The PDK used here is ASAP7 with modified .lib files: the timing, capacitance and power values were changed, while the .lef, .gds and wire RC files are unchanged. All results below are for the modified .lib, and differ from what the original PDK gives.

<file path="src/rtl/dmem_pkg.sv">
// Shared definitions for the data-memory arbiter: store-size codes,
// sequencer state encoding and the per-access size/alignment helpers.
package dmem_pkg;

    localparam logic [2:0] WT_BYTE = 3'd0;
    localparam logic [2:0] WT_HALF = 3'd1;
    localparam logic [2:0] WT_WORD = 3'd2;

    typedef enum logic [1:0] {
        IDLE  = 2'd0,
        ISSUE = 2'd1,
        WAIT  = 2'd2,
        RESP  = 2'd3
    } state_t;

    // Bytes touched by an access; loads are always a full word.
    function automatic logic [2:0] access_size(input logic write, input logic [2:0] wtype);
        if (!write) begin
            return 3'd4;
        end
        case (wtype)
            WT_BYTE: return 3'd1;
            WT_HALF: return 3'd2;
            default: return 3'd4;
        endcase
    endfunction

    // Natural alignment for the access size.
    function automatic logic access_aligned(input logic write, input logic [2:0] wtype,
                                            input logic [1:0] addr_lo);
        if (!write) begin
            return addr_lo == 2'b00;
        end
        case (wtype)
            WT_BYTE: return 1'b1;
            WT_HALF: return !addr_lo[0];
            default: return addr_lo == 2'b00;
        endcase
    endfunction

endpackage

</file>
<file path="src/rtl/rr_arbiter2.sv">
// Two-input round-robin picker. A lone requester always wins; on a tie the
// requester named by rr_ptr wins.
module rr_arbiter2 (
    input  logic valid0,
    input  logic valid1,
    input  logic rr_ptr,
    output logic grant,
    output logic gnt_id
);

    // Pick the winner for this cycle.
    always_comb begin
        grant  = valid0 | valid1;
        gnt_id = (valid0 && valid1) ? rr_ptr : valid1;
    end

endmodule

</file>
<file path="src/rtl/dmem_arbiter.sv">
// Round-robin arbiter and sequencer in front of the single-ported data
// memory. Each granted access is checked, issued once, watched by a
// watchdog and completed with a one-cycle done/err pulse to its owner.
module dmem_arbiter
    import dmem_pkg::*;
#(
    parameter int TIMEOUT    = 16,
    parameter int ADDR_LIMIT = 1024
) (
    input  logic        clock,
    input  logic        reset_n,
    input  logic        req0_valid,
    input  logic        req0_write,
    input  logic [31:0] req0_addr,
    input  logic [31:0] req0_wdata,
    input  logic [2:0]  req0_wtype,
    output logic        req0_ready,
    output logic        req0_done,
    output logic [31:0] req0_rdata,
    output logic        req0_err,
    input  logic        req1_valid,
    input  logic        req1_write,
    input  logic [31:0] req1_addr,
    input  logic [31:0] req1_wdata,
    input  logic [2:0]  req1_wtype,
    output logic        req1_ready,
    output logic        req1_done,
    output logic [31:0] req1_rdata,
    output logic        req1_err,
    output logic        mem_req,
    output logic        mem_write,
    output logic [31:0] mem_addr,
    output logic [31:0] mem_wdata,
    output logic [2:0]  mem_wtype,
    input  logic        mem_ack,
    input  logic [31:0] mem_rdata
);

    localparam int WD_W = $clog2(TIMEOUT + 1);

    state_t          state_reg, state_next;
    logic            owner_reg, rr_ptr_reg, err_reg;
    logic [WD_W-1:0] wd_cnt_reg;
    logic            write_reg;
    logic [31:0]     addr_reg, wdata_reg, rdata0_reg, rdata1_reg;
    logic [2:0]      wtype_reg;

    logic            grant, gnt_id, take, check_ok, ack_seen, timed_out;
    logic            sel_write;
    logic [31:0]     sel_addr, sel_wdata;
    logic [2:0]      sel_wtype;
    logic [32:0]     end_addr;

    rr_arbiter2 u_rr (
        .valid0 (req0_valid),
        .valid1 (req1_valid),
        .rr_ptr (rr_ptr_reg),
        .grant  (grant),
        .gnt_id (gnt_id)
    );

    // Steer the winning requester's fields and check them; range sum is
    // done one bit wider so addresses near 2^32 cannot wrap into range.
    always_comb begin
        sel_write = gnt_id ? req1_write : req0_write;
        sel_addr  = gnt_id ? req1_addr  : req0_addr;
        sel_wdata = gnt_id ? req1_wdata : req0_wdata;
        sel_wtype = gnt_id ? req1_wtype : req0_wtype;
        end_addr  = {1'b0, sel_addr} + {30'd0, access_size(sel_write, sel_wtype)};
        check_ok  = access_aligned(sel_write, sel_wtype, sel_addr[1:0])
                    && (end_addr <= 33'(ADDR_LIMIT))
                    && (!sel_write || (sel_wtype <= WT_WORD));
        take      = (state_reg == IDLE) && grant;
        ack_seen  = (state_reg == WAIT) && mem_ack;
        timed_out = (state_reg == WAIT) && !mem_ack && (wd_cnt_reg == WD_W'(TIMEOUT - 1));
    end

    // Next state and pulse outputs; ready is gated by reset so nothing is
    // offered while the sequencer is held in reset.
    always_comb begin
        state_next = state_reg;
        req0_ready = 1'b0;
        req1_ready = 1'b0;
        req0_done  = 1'b0;
        req1_done  = 1'b0;
        req0_err   = 1'b0;
        req1_err   = 1'b0;
        mem_req    = 1'b0;
        case (state_reg)
            IDLE: begin
                if (take) begin
                    req0_ready = reset_n && !gnt_id;
                    req1_ready = reset_n && gnt_id;
                    state_next = check_ok ? ISSUE : RESP;
                end
            end
            ISSUE: begin
                mem_req    = 1'b1;
                state_next = WAIT;
            end
            WAIT: begin
                if (ack_seen || timed_out) begin
                    state_next = RESP;
                end
            end
            RESP: begin
                req0_done  = !owner_reg;
                req1_done  = owner_reg;
                req0_err   = !owner_reg && err_reg;
                req1_err   = owner_reg && err_reg;
                state_next = IDLE;
            end
            default: state_next = IDLE;
        endcase
    end

    // State register.
    always_ff @(posedge clock or negedge reset_n) begin
        if (!reset_n) begin
            state_reg <= IDLE;
        end else begin
            state_reg <= state_next;
        end
    end

    // Latch the granted access, its error status and returned load data.
    always_ff @(posedge clock or negedge reset_n) begin
        if (!reset_n) begin
            owner_reg  <= 1'b0;
            err_reg    <= 1'b0;
            write_reg  <= 1'b0;
            addr_reg   <= '0;
            wdata_reg  <= '0;
            wtype_reg  <= '0;
            rdata0_reg <= '0;
            rdata1_reg <= '0;
        end else begin
            if (take) begin
                owner_reg <= gnt_id;
                err_reg   <= !check_ok;
                write_reg <= sel_write;
                addr_reg  <= sel_addr;
                wdata_reg <= sel_wdata;
                wtype_reg <= sel_wtype;
            end
            if (ack_seen && !write_reg) begin
                if (owner_reg) begin
                    rdata1_reg <= mem_rdata;
                end else begin
                    rdata0_reg <= mem_rdata;
                end
            end
            if (timed_out) begin
                err_reg <= 1'b1;
            end
        end
    end

    // Watchdog counts WAIT cycles; fairness pointer flips away from the
    // requester just served.
    always_ff @(posedge clock or negedge reset_n) begin
        if (!reset_n) begin
            wd_cnt_reg <= '0;
            rr_ptr_reg <= 1'b0;
        end else begin
            if (state_reg == ISSUE) begin
                wd_cnt_reg <= '0;
            end else if ((state_reg == WAIT) && !mem_ack) begin
                wd_cnt_reg <= wd_cnt_reg + WD_W'(1);
            end
            if (state_reg == RESP) begin
                rr_ptr_reg <= ~owner_reg;
            end
        end
    end

    assign mem_write  = write_reg;
    assign mem_addr   = addr_reg;
    assign mem_wdata  = wdata_reg;
    assign mem_wtype  = wtype_reg;
    assign req0_rdata = rdata0_reg;
    assign req1_rdata = rdata1_reg;

endmodule

</file>
<file path="config.mk">
export PLATFORM = asap7
export DESIGN_NAME = dmem_arbiter
export DESIGN_NICKNAME = d
export VERILOG_FILES = /design/src/rtl/dmem_pkg.sv /design/src/rtl/rr_arbiter2.sv /design/src/rtl/dmem_arbiter.sv
export SDC_FILE = /design/constraint.sdc
export NUM_CORES = 1
export LEC_CHECK = 0
export ABC_AREA = 0
export BC_NLDM_LIB_FILES = /design/modified/asap7sc7p5t_AO_RVT_FF_nldm_211120.lib /design/modified/asap7sc7p5t_INVBUF_RVT_FF_nldm_220122.lib /design/modified/asap7sc7p5t_OA_RVT_FF_nldm_211120.lib /design/modified/asap7sc7p5t_SIMPLE_RVT_FF_nldm_211120.lib /design/modified/asap7sc7p5t_SEQ_RVT_FF_nldm_220123.lib
export BUFFER_PORTS_ARGS = -buffer_cell BUFx2_ASAP7_75t_R
export CORE_MARGIN = 1
export CORE_UTILIZATION = 40
export CORNER = BC
export CTS_CLUSTER_DIAMETER = 20
export DETAILED_ROUTE_END_ITERATION = 12
export GPL_TIMING_DRIVEN = 0
export HOLD_SLACK_MARGIN = 8.0
export MAX_ROUTING_LAYER = M5
export PLACE_DENSITY = 0.68
export SLEW_MARGIN = 20
export SYNTH_ARGS = -nofsm -noshare
export SYNTH_HDL_FRONTEND = slang
export SYNTH_SLANG_ARGS = --single-unit
</file>
<file path="constraint.sdc">
# times in ps, capacitances in fF
create_clock -name clock -period 369 [get_ports clock]
set_input_delay 18.45 -clock clock [delete_from_list [all_inputs] [get_ports clock]]
set_output_delay 18.45 -clock clock [all_outputs]
set_load 5 [all_outputs]
</file>
<file path="asap7_excerpts/config.mk">
# Excerpt of asap7/config.mk
# A value set with ?= is a default, which the design's own settings replace.
export DONT_USE_CELLS          = *x1p*_ASAP7* *xp*_ASAP7*
export DONT_USE_CELLS          += SDF* ICG*
export PLACE_DENSITY ?= 0.60
export MIN_ROUTING_LAYER       ?= M2
export MIN_CLK_ROUTING_LAYER   ?= M4
export MAX_ROUTING_LAYER       ?= M7
</file>
<file path="asap7_excerpts/tech.lef">
# Excerpt of asap7/lef/asap7_tech_1x_201209.lef
LAYER M1
  TYPE ROUTING ;
  DIRECTION VERTICAL ;
  PITCH 0.036 ;
  WIDTH 0.018 ;
END M1
LAYER M2
  TYPE ROUTING ;
  DIRECTION HORIZONTAL ;
  WIDTH 0.018 ;
  PITCH 0.045 0.036 ;
END M2
LAYER M3
  TYPE ROUTING ;
  DIRECTION VERTICAL ;
  PITCH 0.036 ;
  WIDTH 0.018 ;
END M3
LAYER M4
  TYPE ROUTING ;
  DIRECTION HORIZONTAL ;
  PITCH 0.048 ;
  WIDTH 0.024 ;
END M4
LAYER M5
  TYPE ROUTING ;
  DIRECTION VERTICAL ;
  PITCH 0.048 ;
  WIDTH 0.024 ;
END M5
LAYER M6
  TYPE ROUTING ;
  DIRECTION HORIZONTAL ;
  PITCH 0.064 ;
  WIDTH 0.032 ;
END M6
LAYER M7
  TYPE ROUTING ;
  DIRECTION VERTICAL ;
  PITCH 0.064 ;
  WIDTH 0.032 ;
  TYPE ROUTING ;
  DIRECTION VERTICAL ;
END M7
# Excerpt of asap7/lef/asap7sc7p5t_28_R_1x_220121a.lef
SITE asap7sc7p5t
  CLASS CORE ;
  SIZE 0.054 BY 0.270 ;
END asap7sc7p5t
</file>
<file path="asap7_excerpts/setRC.tcl">
# Excerpt of asap7/setRC.tcl
# kohm/um and fF/um, for estimates until the routed wires are extracted.
set_layer_rc -layer M2 -resistance 4.62311E-02 -capacitance 1.84542E-01
set_layer_rc -layer M3 -resistance 3.63251E-02 -capacitance 1.53955E-01
set_layer_rc -layer M4 -resistance 2.03083E-02 -capacitance 1.89434E-01
set_layer_rc -layer M5 -resistance 1.93005E-02 -capacitance 1.71593E-01
set_layer_rc -layer M6 -resistance 1.18619E-02 -capacitance 1.76146E-01
set_layer_rc -layer M7 -resistance 1.25311E-02 -capacitance 1.47030E-01
set_wire_rc -signal -resistance 3.23151E-02 -capacitance 1.73323E-01
set_wire_rc -clock -resistance 5.13971E-02 -capacitance 1.44549E-01
</file>
<file path="asap7_excerpts/modified/cells.lib">
/* modified .lib (not the original values) */
/* Excerpt of the modified library that the flow read. Cells: for some kinds of gate, the type with
   the most instances after synthesis. Some cells of the worst setup path after synthesis are
   included. Delay tables are given for some arcs of that path, cut to the rows and columns near its
   slews and loads. Of an arc's conditions, only those that set its delay on the path are kept. The
   other tables are samples, cut to their first index points. All files have the units and
   conditions of the first. Everything else is left out. */
/* /design/modified/asap7sc7p5t_AO_RVT_FF_nldm_211120.lib (modified) */
library (asap7sc7p5t_AO_RVT_FF_nldm_211120) {
  delay_model : table_lookup;
  capacitive_load_unit (1,ff);
  leakage_power_unit : "1pW";
  time_unit : "1ps";
  voltage_unit : "1V";
  nom_voltage : 0.77;
  lu_table_template (delay_template_7x7_x1) {
    variable_1 : input_net_transition;
    variable_2 : total_output_net_capacitance;
  }
  power_lut_template (power_template_7x7_x1) {
    variable_1 : input_transition_time;
    variable_2 : total_output_net_capacitance;
  }
  cell (AO21x1_ASAP7_75t_R) {
    area : 0.08748;
    leakage_power () {
      value : 109.9;
    }
    pin (Y) {
      direction : output;
      function : "(A1 * A2) + (B)";
      internal_power () {
        related_pin : "B";
        when : "(!A1 * !A2)";
        rise_power (power_template_7x7_x1) {
          index_1 ("5, 10, 20");
          index_2 ("0.72, 1.44");
          values ( \
            "0.0747378, 0.0782538", \
            "0.0711492, 0.0740424", \
            "0.069048, 0.0716706" \
          );
        }
      }
    }
    pin (A1) {
      direction : input;
      capacitance : 0.576607;
    }
    pin (A2) {
      direction : input;
      capacitance : 0.589781;
    }
    pin (B) {
      direction : input;
      capacitance : 0.590051;
    }
  }
  cell (AO22x2_ASAP7_75t_R) {
    area : 0.1458;
    pin (Y) {
      direction : output;
      function : "(A1 * A2) + (B1 * B2)";
      timing () {
        related_pin : "B1";
        timing_sense : positive_unate;
        timing_type : combinational;
        when : "(!A1 * A2 * B2)";
        cell_fall (delay_template_7x7_x1) {
          index_1 ("20, 40");
          index_2 ("1.44, 2.88, 5.76");
          values ( \
            "21.5739, 23.8806, 27.7162", \
            "26.6324, 28.996, 32.8493" \
          );
        }
      }
    }
    pin (A1) {
      direction : input;
      capacitance : 0.532615;
    }
    pin (A2) {
      direction : input;
      capacitance : 0.578872;
    }
    pin (B1) {
      direction : input;
      capacitance : 0.566724;
    }
    pin (B2) {
      direction : input;
      capacitance : 0.603352;
    }
  }
}
/* /design/modified/asap7sc7p5t_INVBUF_RVT_FF_nldm_220122.lib (modified) */
library (asap7sc7p5t_INVBUF_RVT_FF_nldm_211120) {
  lu_table_template (delay_template_7x7_x1) {
    variable_1 : input_net_transition;
    variable_2 : total_output_net_capacitance;
  }
  power_lut_template (power_template_7x7_x1) {
    variable_1 : input_transition_time;
    variable_2 : total_output_net_capacitance;
  }
  cell (BUFx2_ASAP7_75t_R) {
    area : 0.0729;
    leakage_power () {
      value : 96.5462;
    }
    pin (Y) {
      direction : output;
      function : "A";
    }
    pin (A) {
      direction : input;
      capacitance : 0.559731;
    }
  }
  cell (BUFx6f_ASAP7_75t_R) {
    area : 0.1458;
    pin (Y) {
      direction : output;
      function : "A";
      timing () {
        related_pin : "A";
        timing_sense : positive_unate;
        timing_type : combinational;
        cell_fall (delay_template_7x7_x1) {
          index_1 ("10, 20");
          index_2 ("2.88, 5.76");
          values ( \
            "13.3651, 14.9841", \
            "16.4406, 18.0847" \
          );
        }
      }
    }
    pin (A) {
      direction : input;
      capacitance : 1.29317;
    }
  }
  cell (INVx1_ASAP7_75t_R) {
    area : 0.04374;
    leakage_power () {
      value : 43.3795;
    }
    pin (Y) {
      direction : output;
      function : "!A";
      timing () {
        related_pin : "A";
        timing_sense : negative_unate;
        timing_type : combinational;
        cell_rise (delay_template_7x7_x1) {
          index_1 ("5, 10, 20");
          index_2 ("0.72, 1.44");
          values ( \
            "6.07471, 8.38454", \
            "7.80342, 10.3514", \
            "10.2499, 13.6344" \
          );
        }
      }
      internal_power () {
        related_pin : "A";
        rise_power (power_template_7x7_x1) {
          index_1 ("5, 10");
          index_2 ("0.72, 1.44");
          values ( \
            "0.168603, 0.173646", \
            "0.162336, 0.165371" \
          );
        }
      }
    }
    pin (A) {
      direction : input;
      capacitance : 0.60167;
    }
  }
}
/* /design/modified/asap7sc7p5t_OA_RVT_FF_nldm_211120.lib (modified) */
library (asap7sc7p5t_OA_RVT_FF_nldm_211120) {
  lu_table_template (delay_template_7x7_x1) {
    variable_1 : input_net_transition;
    variable_2 : total_output_net_capacitance;
  }
  cell (OA211x2_ASAP7_75t_R) {
    area : 0.11664;
    leakage_power () {
      value : 79.1064;
    }
    pin (Y) {
      direction : output;
      function : "(A1 * B * C) + (A2 * B * C)";
      timing () {
        related_pin : "A2";
        timing_sense : positive_unate;
        timing_type : combinational;
        cell_fall (delay_template_7x7_x1) {
          index_1 ("10, 20, 40");
          index_2 ("1.44, 2.88, 5.76");
          values ( \
            "21.9085, 24.4995, 28.7326", \
            "24.7535, 27.3449, 31.5316", \
            "29.997, 32.5671, 36.7755" \
          );
        }
      }
    }
    pin (A1) {
      direction : input;
      capacitance : 0.476226;
    }
    pin (A2) {
      direction : input;
      capacitance : 0.501969;
    }
    pin (B) {
      direction : input;
      capacitance : 0.384575;
    }
    pin (C) {
      direction : input;
      capacitance : 0.39359;
    }
  }
}
/* /design/modified/asap7sc7p5t_SIMPLE_RVT_FF_nldm_211120.lib (modified) */
library (asap7sc7p5t_SIMPLE_RVT_FF_nldm_250407) {
  lu_table_template (delay_template_7x7) {
    variable_1 : input_net_transition;
    variable_2 : total_output_net_capacitance;
  }
  cell (AND2x4_ASAP7_75t_R) {
    area : 0.1458;
    pin (Y) {
      direction : output;
      function : "(A * B)";
      timing () {
        related_pin : "A";
        timing_sense : positive_unate;
        timing_type : combinational;
        cell_fall (delay_template_7x7) {
          index_1 ("20, 40");
          index_2 ("2.88, 5.76, 11.52");
          values ( \
            "28.3323, 31.6101, 37.2298", \
            "35.8461, 39.274, 45.0105" \
          );
        }
      }
    }
    pin (A) {
      direction : input;
      capacitance : 1.09444;
    }
    pin (B) {
      direction : input;
      capacitance : 1.05468;
    }
  }
  cell (AND3x1_ASAP7_75t_R) {
    area : 0.08748;
    cell_leakage_power : 52.8755;
    leakage_power () {
      value : 52.8755;
    }
    pin (Y) {
      direction : output;
      function : "(A * B * C)";
    }
    pin (A) {
      direction : input;
      capacitance : 0.633722;
    }
    pin (B) {
      direction : input;
      capacitance : 0.594074;
    }
    pin (C) {
      direction : input;
      capacitance : 0.626054;
    }
  }
  cell (NAND2x1_ASAP7_75t_R) {
    area : 0.08748;
    cell_leakage_power : 70.8321;
    leakage_power () {
      value : 70.8321;
    }
    pin (Y) {
      direction : output;
      function : "(!A) + (!B)";
      timing () {
        related_pin : "A";
        timing_sense : negative_unate;
        timing_type : combinational;
        cell_rise (delay_template_7x7) {
          index_1 ("5, 10, 20");
          index_2 ("0.72, 1.44");
          values ( \
            "6.1264, 7.70819", \
            "7.42124, 9.01248", \
            "9.7125, 11.6058" \
          );
        }
      }
    }
    pin (A) {
      direction : input;
      capacitance : 0.949502;
    }
    pin (B) {
      direction : input;
      capacitance : 0.950884;
    }
  }
  cell (NOR2x1_ASAP7_75t_R) {
    area : 0.08748;
    cell_leakage_power : 39.9094;
    leakage_power () {
      value : 39.9094;
    }
    pin (Y) {
      direction : output;
      function : "(!A * !B)";
      timing () {
        related_pin : "A";
        timing_sense : negative_unate;
        timing_type : combinational;
        cell_rise (delay_template_7x7) {
          index_1 ("5, 10");
          index_2 ("0.72, 1.44");
          values ( \
            "10.2966, 13.1634", \
            "12.1461, 15.1044" \
          );
        }
      }
    }
    pin (A) {
      direction : input;
      capacitance : 1.06765;
    }
    pin (B) {
      direction : input;
      capacitance : 1.08211;
    }
  }
  cell (OR2x2_ASAP7_75t_R) {
    area : 0.08748;
    cell_leakage_power : 83.3032;
    leakage_power () {
      value : 83.3032;
    }
    pin (Y) {
      direction : output;
      function : "(A) + (B)";
    }
    pin (A) {
      direction : input;
      capacitance : 0.476519;
    }
    pin (B) {
      direction : input;
      capacitance : 0.474795;
    }
  }
  cell (OR4x1_ASAP7_75t_R) {
    area : 0.10206;
    pin (Y) {
      direction : output;
      function : "(A) + (B) + (C) + (D)";
      timing () {
        related_pin : "C";
        timing_sense : positive_unate;
        timing_type : combinational;
        cell_fall (delay_template_7x7) {
          index_1 ("5, 10");
          index_2 ("0.72, 1.44, 2.88, 5.76, 11.52");
          values ( \
            "29.513, 32.9142, 38.4654, 47.8115, 64.4676", \
            "30.5672, 33.9527, 39.5102, 48.8584, 65.5216" \
          );
        }
      }
    }
    pin (A) {
      direction : input;
      capacitance : 0.545252;
    }
    pin (B) {
      direction : input;
      capacitance : 0.509325;
    }
    pin (C) {
      direction : input;
      capacitance : 0.508237;
    }
    pin (D) {
      direction : input;
      capacitance : 0.523268;
    }
  }
  cell (TIEHIx1_ASAP7_75t_R) {
    area : 0.04374;
    cell_leakage_power : 0.67458;
    leakage_power () {
      value : 0.67458;
    }
    pin (H) {
      direction : output;
      function : "1";
    }
  }
  cell (XNOR2x1_ASAP7_75t_R) {
    area : 0.17496;
    pin (Y) {
      direction : output;
      function : "(A * B) + (!A * !B)";
      timing () {
        related_pin : "B";
        timing_sense : positive_unate;
        timing_type : combinational;
        when : "A";
        cell_fall (delay_template_7x7) {
          index_1 ("20, 40");
          index_2 ("0.72, 1.44");
          values ( \
            "25.6425, 28.1905", \
            "31.8966, 34.5234" \
          );
        }
      }
    }
    pin (A) {
      direction : input;
      capacitance : 1.73166;
    }
    pin (B) {
      direction : input;
      capacitance : 1.75022;
    }
  }
  cell (XNOR2x2_ASAP7_75t_R) {
    area : 0.16038;
    cell_leakage_power : 175.976;
    leakage_power () {
      value : 175.976;
    }
    pin (Y) {
      direction : output;
      function : "(A * B) + (!A * !B)";
    }
    pin (A) {
      direction : input;
      capacitance : 1.11471;
    }
    pin (B) {
      direction : input;
      capacitance : 1.04477;
    }
  }
}
/* /design/modified/asap7sc7p5t_SEQ_RVT_FF_nldm_220123.lib (modified) */
library (asap7sc7p5t_SEQ_RVT_FF_nldm_220123) {
  lu_table_template (delay_template_7x7) {
    variable_1 : input_net_transition;
    variable_2 : total_output_net_capacitance;
  }
  power_lut_template (passive_power_template_7x1) {
    variable_1 : input_transition_time;
  }
  cell (DFFASRHQNx1_ASAP7_75t_R) {
    area : 0.37908;
    leakage_power () {
      value : 122.029;
    }
    pin (QN) {
      direction : output;
      function : "IQN";
      timing () {
        related_pin : "CLK";
        timing_sense : non_unate;
        timing_type : rising_edge;
        cell_fall (delay_template_7x7) {
          index_1 ("5, 10, 20");
          index_2 ("2.88, 5.76, 11.52");
          values ( \
            "48.1593, 58.0816, 74.0835", \
            "49.7433, 59.6626, 75.6639", \
            "52.6321, 62.5519, 78.5504" \
          );
        }
      }
    }
    pin (CLK) {
      direction : input;
      capacitance : 0.357238;
      internal_power () {
        when : "(!D * !RESETN * !SETN * !QN)";
        rise_power (passive_power_template_7x1) {
          index_1 ("5, 10");
          values ( \
            "0.34788, 0.342846" \
          );
        }
      }
    }
    pin (D) {
      direction : input;
      capacitance : 0.442635;
    }
    pin (RESETN) {
      direction : input;
      capacitance : 0.570065;
    }
    pin (SETN) {
      direction : input;
      capacitance : 0.826767;
    }
    ff (IQN,IQNN) {
      clear : "!SETN";
      clocked_on : "CLK";
      next_state : "!D";
      preset : "!RESETN";
    }
  }
}
</file>
# results with the modified .lib
# --- Use of the excerpt's cells after synthesis ---
synth_cells_by_type:
  columns: ["cell", "count", "total_area_um2"]
  rows:
  - ["INVx1", 195, 8.529]
  - ["DFFASRHQNx1", 142, 53.829]
  - ["AO21x1", 100, 8.748]
  - ["NOR2x1", 76, 6.648]
  - ["NAND2x1", 69, 6.036]
  - ["BUFx2", 55, 4.010]
  - ["OA211x2", 44, 5.132]
  - ["AND3x1", 36, 3.149]
  - ["OR2x2", 36, 3.149]
  - ["OR4x1", 16, 1.633]
  - ["XNOR2x2", 6, 0.962]
  - ["XNOR2x1", 1, 0.175]
  - ["AND2x4", 1, 0.146]
  - ["AO22x2", 1, 0.146]
  - ["BUFx6f", 1, 0.146]
  - ["TIEHIx1", 1, 0.044]
  - ["other types (22)", 197, 22.307]
  - ["all cells", 977, 124.790]

# --- Slew, load and delay along the worst setup path after synthesis ---
# Ideal clock, no wire load.
synth_path_start:
  path_kind: "flip-flop to flip-flop"
  launch_clock_arrival_ps: 0.0
synth_path_arcs:
  columns: ["cell", "arc", "edges", "input_transition_ps", "load_fF", "cell_delay_ps", "out_arrival_ps"]
  rows:
  - ["DFFASRHQNx1", "CLK->QN", "rise->fall", 0.0, 3.16, 47.6, 47.6]
  - ["AND2x4", "A->Y", "fall->fall", 29.0, 4.51, 33.6, 81.2]
  - ["BUFx6f", "A->Y", "fall->fall", 14.2, 5.75, 16.3, 97.4]
  - ["OR4x1", "C->Y", "fall->fall", 8.4, 2.12, 36.3, 133.7]
  - ["AO22x2", "B1->Y", "fall->fall", 20.1, 1.53, 21.7, 155.4]
  - ["OR4x1", "C->Y", "fall->fall", 8.0, 2.90, 39.2, 194.6]
  - ["OR5x1", "B->Y", "fall->fall", 24.6, 2.29, 44.6, 239.2]
  - ["XNOR2x1", "B->Y", "fall->fall", 23.3, 0.43, 25.7, 264.9]
  - ["OR5x1", "B->Y", "fall->fall", 13.7, 0.51, 33.5, 298.4]
  - ["OR4x1", "B->Y", "fall->fall", 12.0, 1.09, 31.4, 329.8]
  - ["OA211x2", "A2->Y", "fall->fall", 14.0, 0.44, 21.2, 351.0]
synth_capture:
  t_arrival_ps: 351.0
  required_time_ps: 363.1
  setup_slack_ps: 12.1

# results with the modified .lib
==> out/results.tsv <==
metric	value	unit
power	3.659	mW
wirelength	4090	um
rows	65	
drc	0	
synth_area_leaders	DFFASRHQNx1 43%, AO21x1 7.0%, INVx1 6.8%	
vias	12770	
io_pins	312	
ir_drop	0.004535	V
cp-end-kind	register	
reg2reg_to	state_reg[1]$_DFFE_PN0P_	
clock_tree.root_cell	BUFx4	
r2r_start	rr_ptr_reg$_DFFE_PN0P_	
finalCritPeriodShare	0.9854	
die_area	386.6	um^2
holdPathEnd	mem_addr[9]$_DFFE_PN0P_	
cp_slowest_stage_delay	49	ps
netSwitchingPower	1.613	mW
cp_cell_sequence	AND2x4, BUFx6f, OR4x1, AO22x2, OR4x1, BUFx3, OR4x1, XNOR2x2, OR5x1, OR4x1, OA211x2	
intPower	2.045	mW
power_leakage	101.0	nW
fin_crit	363.6	ps
dr.pass1.iters	4	
start_kind	register	
synth_largest_area_cell	DFFASRHQNx1	
yosysSeqAreaShare	0.4314	
min_path_cells	6	
worstHoldPathType	in -> reg	
p_clk_frac	0.122	
drt-wirelength-per-cell	2.019	um
clk_pin_slew_worst_paths	13	ps
holdCritStartpoint	req1_addr[9]	
reg2reg_slack	5	ps
vias_per_cell	6.301	
clockBufferDepth	2	
cp.arrival	421	ps
area_delta_synth_final	56.36	%
grt_pass1_wl	5970	um
ys_types	38	
die_h	19.66	um
cpMostUsedCell	OR4x1	
antenna_left	0	
nets	2056	
finalClockSkew	3.722	ps
fmax	2750	MHz
drv_cap	0	
powerDensity	18750	nW/um^2
grt-ovfl-total	0	
cts_sinks	142	
path_class	reg -> reg	
dieWidth	19.66	um
synthCells	977	
grt_pass1_vias	11720	
syn_area	124.8	um^2
portBuffers	311	
relSlewSlack	0.5884	
crit_fanout	10	
syn_area_per_cell	0.1277	um^2
dp_hpwl	2788	um
rr_worst_depth	11	
p_comb_frac	0.533	
grt_max_degree	63	
drive_gt1_frac	0.5222	
synth.most_common_cell	INVx1	
start_util	0.4039	
tightest_slew	131.7	ps
clk_latency	61	ps
status	complete, no violations	
setup_viol	0	
place_congestion	0.6620	
synth_top_flop_cell	DFFASRHQNx1	
dr.first_iter.drc_count	282	
cts_tree	done	
crit_path_top_delay_cell	DFFASRHQNx1	
yosysWarnings	1	
n_antenna_cell	0	
async_flop_share	1.000	
synth_top_area_share	0.4314	
cts_buffers	17	
ys_top_cells_by_count	195 x INVx1, 142 x DFFASRHQNx1, 100 x AO21x1	
groute.usage.overall	0.1577	
ys_seq_elements	142	
swShare	0.4410	
seqPwrFrac	0.345	
finalHoldViolCount	0	
worst_ep_required_time	426	ps
core-area	309.0	um^2
setup_tns	0	ps
cts_max_level	4	
drv_slew	0	
## layer usage
metal  routed length (um)  vias to the layer above  global-route usage
M1                      -                     4861                   -
M2                   1356                     6723              0.2611
M3                   2024                     1012              0.2481
M4                    575                      169             0.05571
M5                    133                        0             0.02694
M6                      0                        0                   -
M7                      0                        -                   -
## power by group through the flow
stage                     Combinational, mW  Sequential (mW)  Clock [mW]
after floorplan                        1.28             1.25           0
after global placement                 1.69             1.27           0
after detailed placement               1.70             1.27           0
after CTS                              1.90             1.26       0.450
after global routing                   2.04             1.28       0.466
final                                  1.95             1.26       0.445
## cells in the final DEF, fill, tap and decap left out, types with 6 or more instances in the layout
master       count
BUFx2          791
INVx1          195
DFFASRHQNx1    142
TIEHIx1        142
AO21x1         100
NOR2x1          76
NAND2x1         68
AOI21x1         45
OA21x2          44
OA211x2         44
OR2x2           36
AND3x1          36
OR3x1           30
OAI21x1         16
OR4x1           16
BUFx10          16
AND2x2          14
BUFx3           11
OR5x1            8
AND4x1           6
XNOR2x2          6
## kinds of logic (layout without fill, tap and decap cells)
kind of cell / Yosys count / count (layout) / share of synthesized area
other cells: 1 / 142 / 0.0003505
simple gates: 300 / 300 / 0.2185
compound gates: 275 / 275 / 0.2383
xor+xnor: 7 / 7 / 0.009113
buf+inv: 252 / 1030 / 0.1023
flops: 142 / 142 / 0.4314
## worst max-delay path: cells and delay by family (launching register included)
kind	cells	cell delay, ps
AO/OA/AOI/OAI	2	46
flip-flops	1	49
buffers and inverters	2	35
XOR/XNOR	1	28
AND/OR/NAND/NOR	6	199
## metrics by stage
stage / worst slack (ps) / hold slack [ps] / instances / area [um^2] / utilization
floorplan: 12.13 / 1.040 / 1118 / 131.0 / -
global placement: -14.36 / 32.37 / 1559 / 157.4 / 0.5095
detailed placement: -14.27 / 28.31 / 1561 / 158.1 / 0.5117
CTS: 2.782 / -19.40 / 1915 / 187.0 / 0.6051
global route: -0.3195 / 8.242 / 2026 / 195.1 / 0.6316
finish: 5.401 / 8.259 / 2026 / 195.1 / 0.6316
## worst max-delay path by stage
stage	startpoint	end	slack (ps)	depth (start not counted)
CTS	rr_ptr_reg$_DFFE_PN0P_	state_reg[1]$_DFFE_PN0P_	3	11
global placement	rr_ptr_reg$_DFFE_PN0P_	state_reg[1]$_DFFE_PN0P_	-14	10
global route	rr_ptr_reg$_DFFE_PN0P_	state_reg[1]$_DFFE_PN0P_	-0.3	11
finish	rr_ptr_reg$_DFFE_PN0P_	state_reg[1]$_DFFE_PN0P_	5	11
detailed placement	rr_ptr_reg$_DFFE_PN0P_	state_reg[1]$_DFFE_PN0P_	-14	10
floorplan	rr_ptr_reg$_DFFE_PN0P_	state_reg[1]$_DFFE_PN0P_	12	10
## cell type report
cell class | count | area (um^2)
tie cells | 142 | 6.211
plain buffers | 55 | 4.126
inverters | 195 | 8.529
flip-flops and latches | 142 | 53.83
repair buffers | 748 | 55.14
clock inverters | 7 | 0.5978
clock buffers | 25 | 4.680
well taps | 130 | 3.791
fillers | 1556 | 113.8
multi-input cells | 582 | 58.22
## timing repair
item | in CTS | in global routing
pin swaps | 5 | 7
gates cloned | 0 | 0
setup endpoints to repair | 2 | 2
gates resized for setup | 2 | 2
setup buffers | 4 | 3
endpoints found under the hold margin | 204 | 66
hold buffers | 320 | 108
Note: power is estimated with default switching activity, not from simulation.
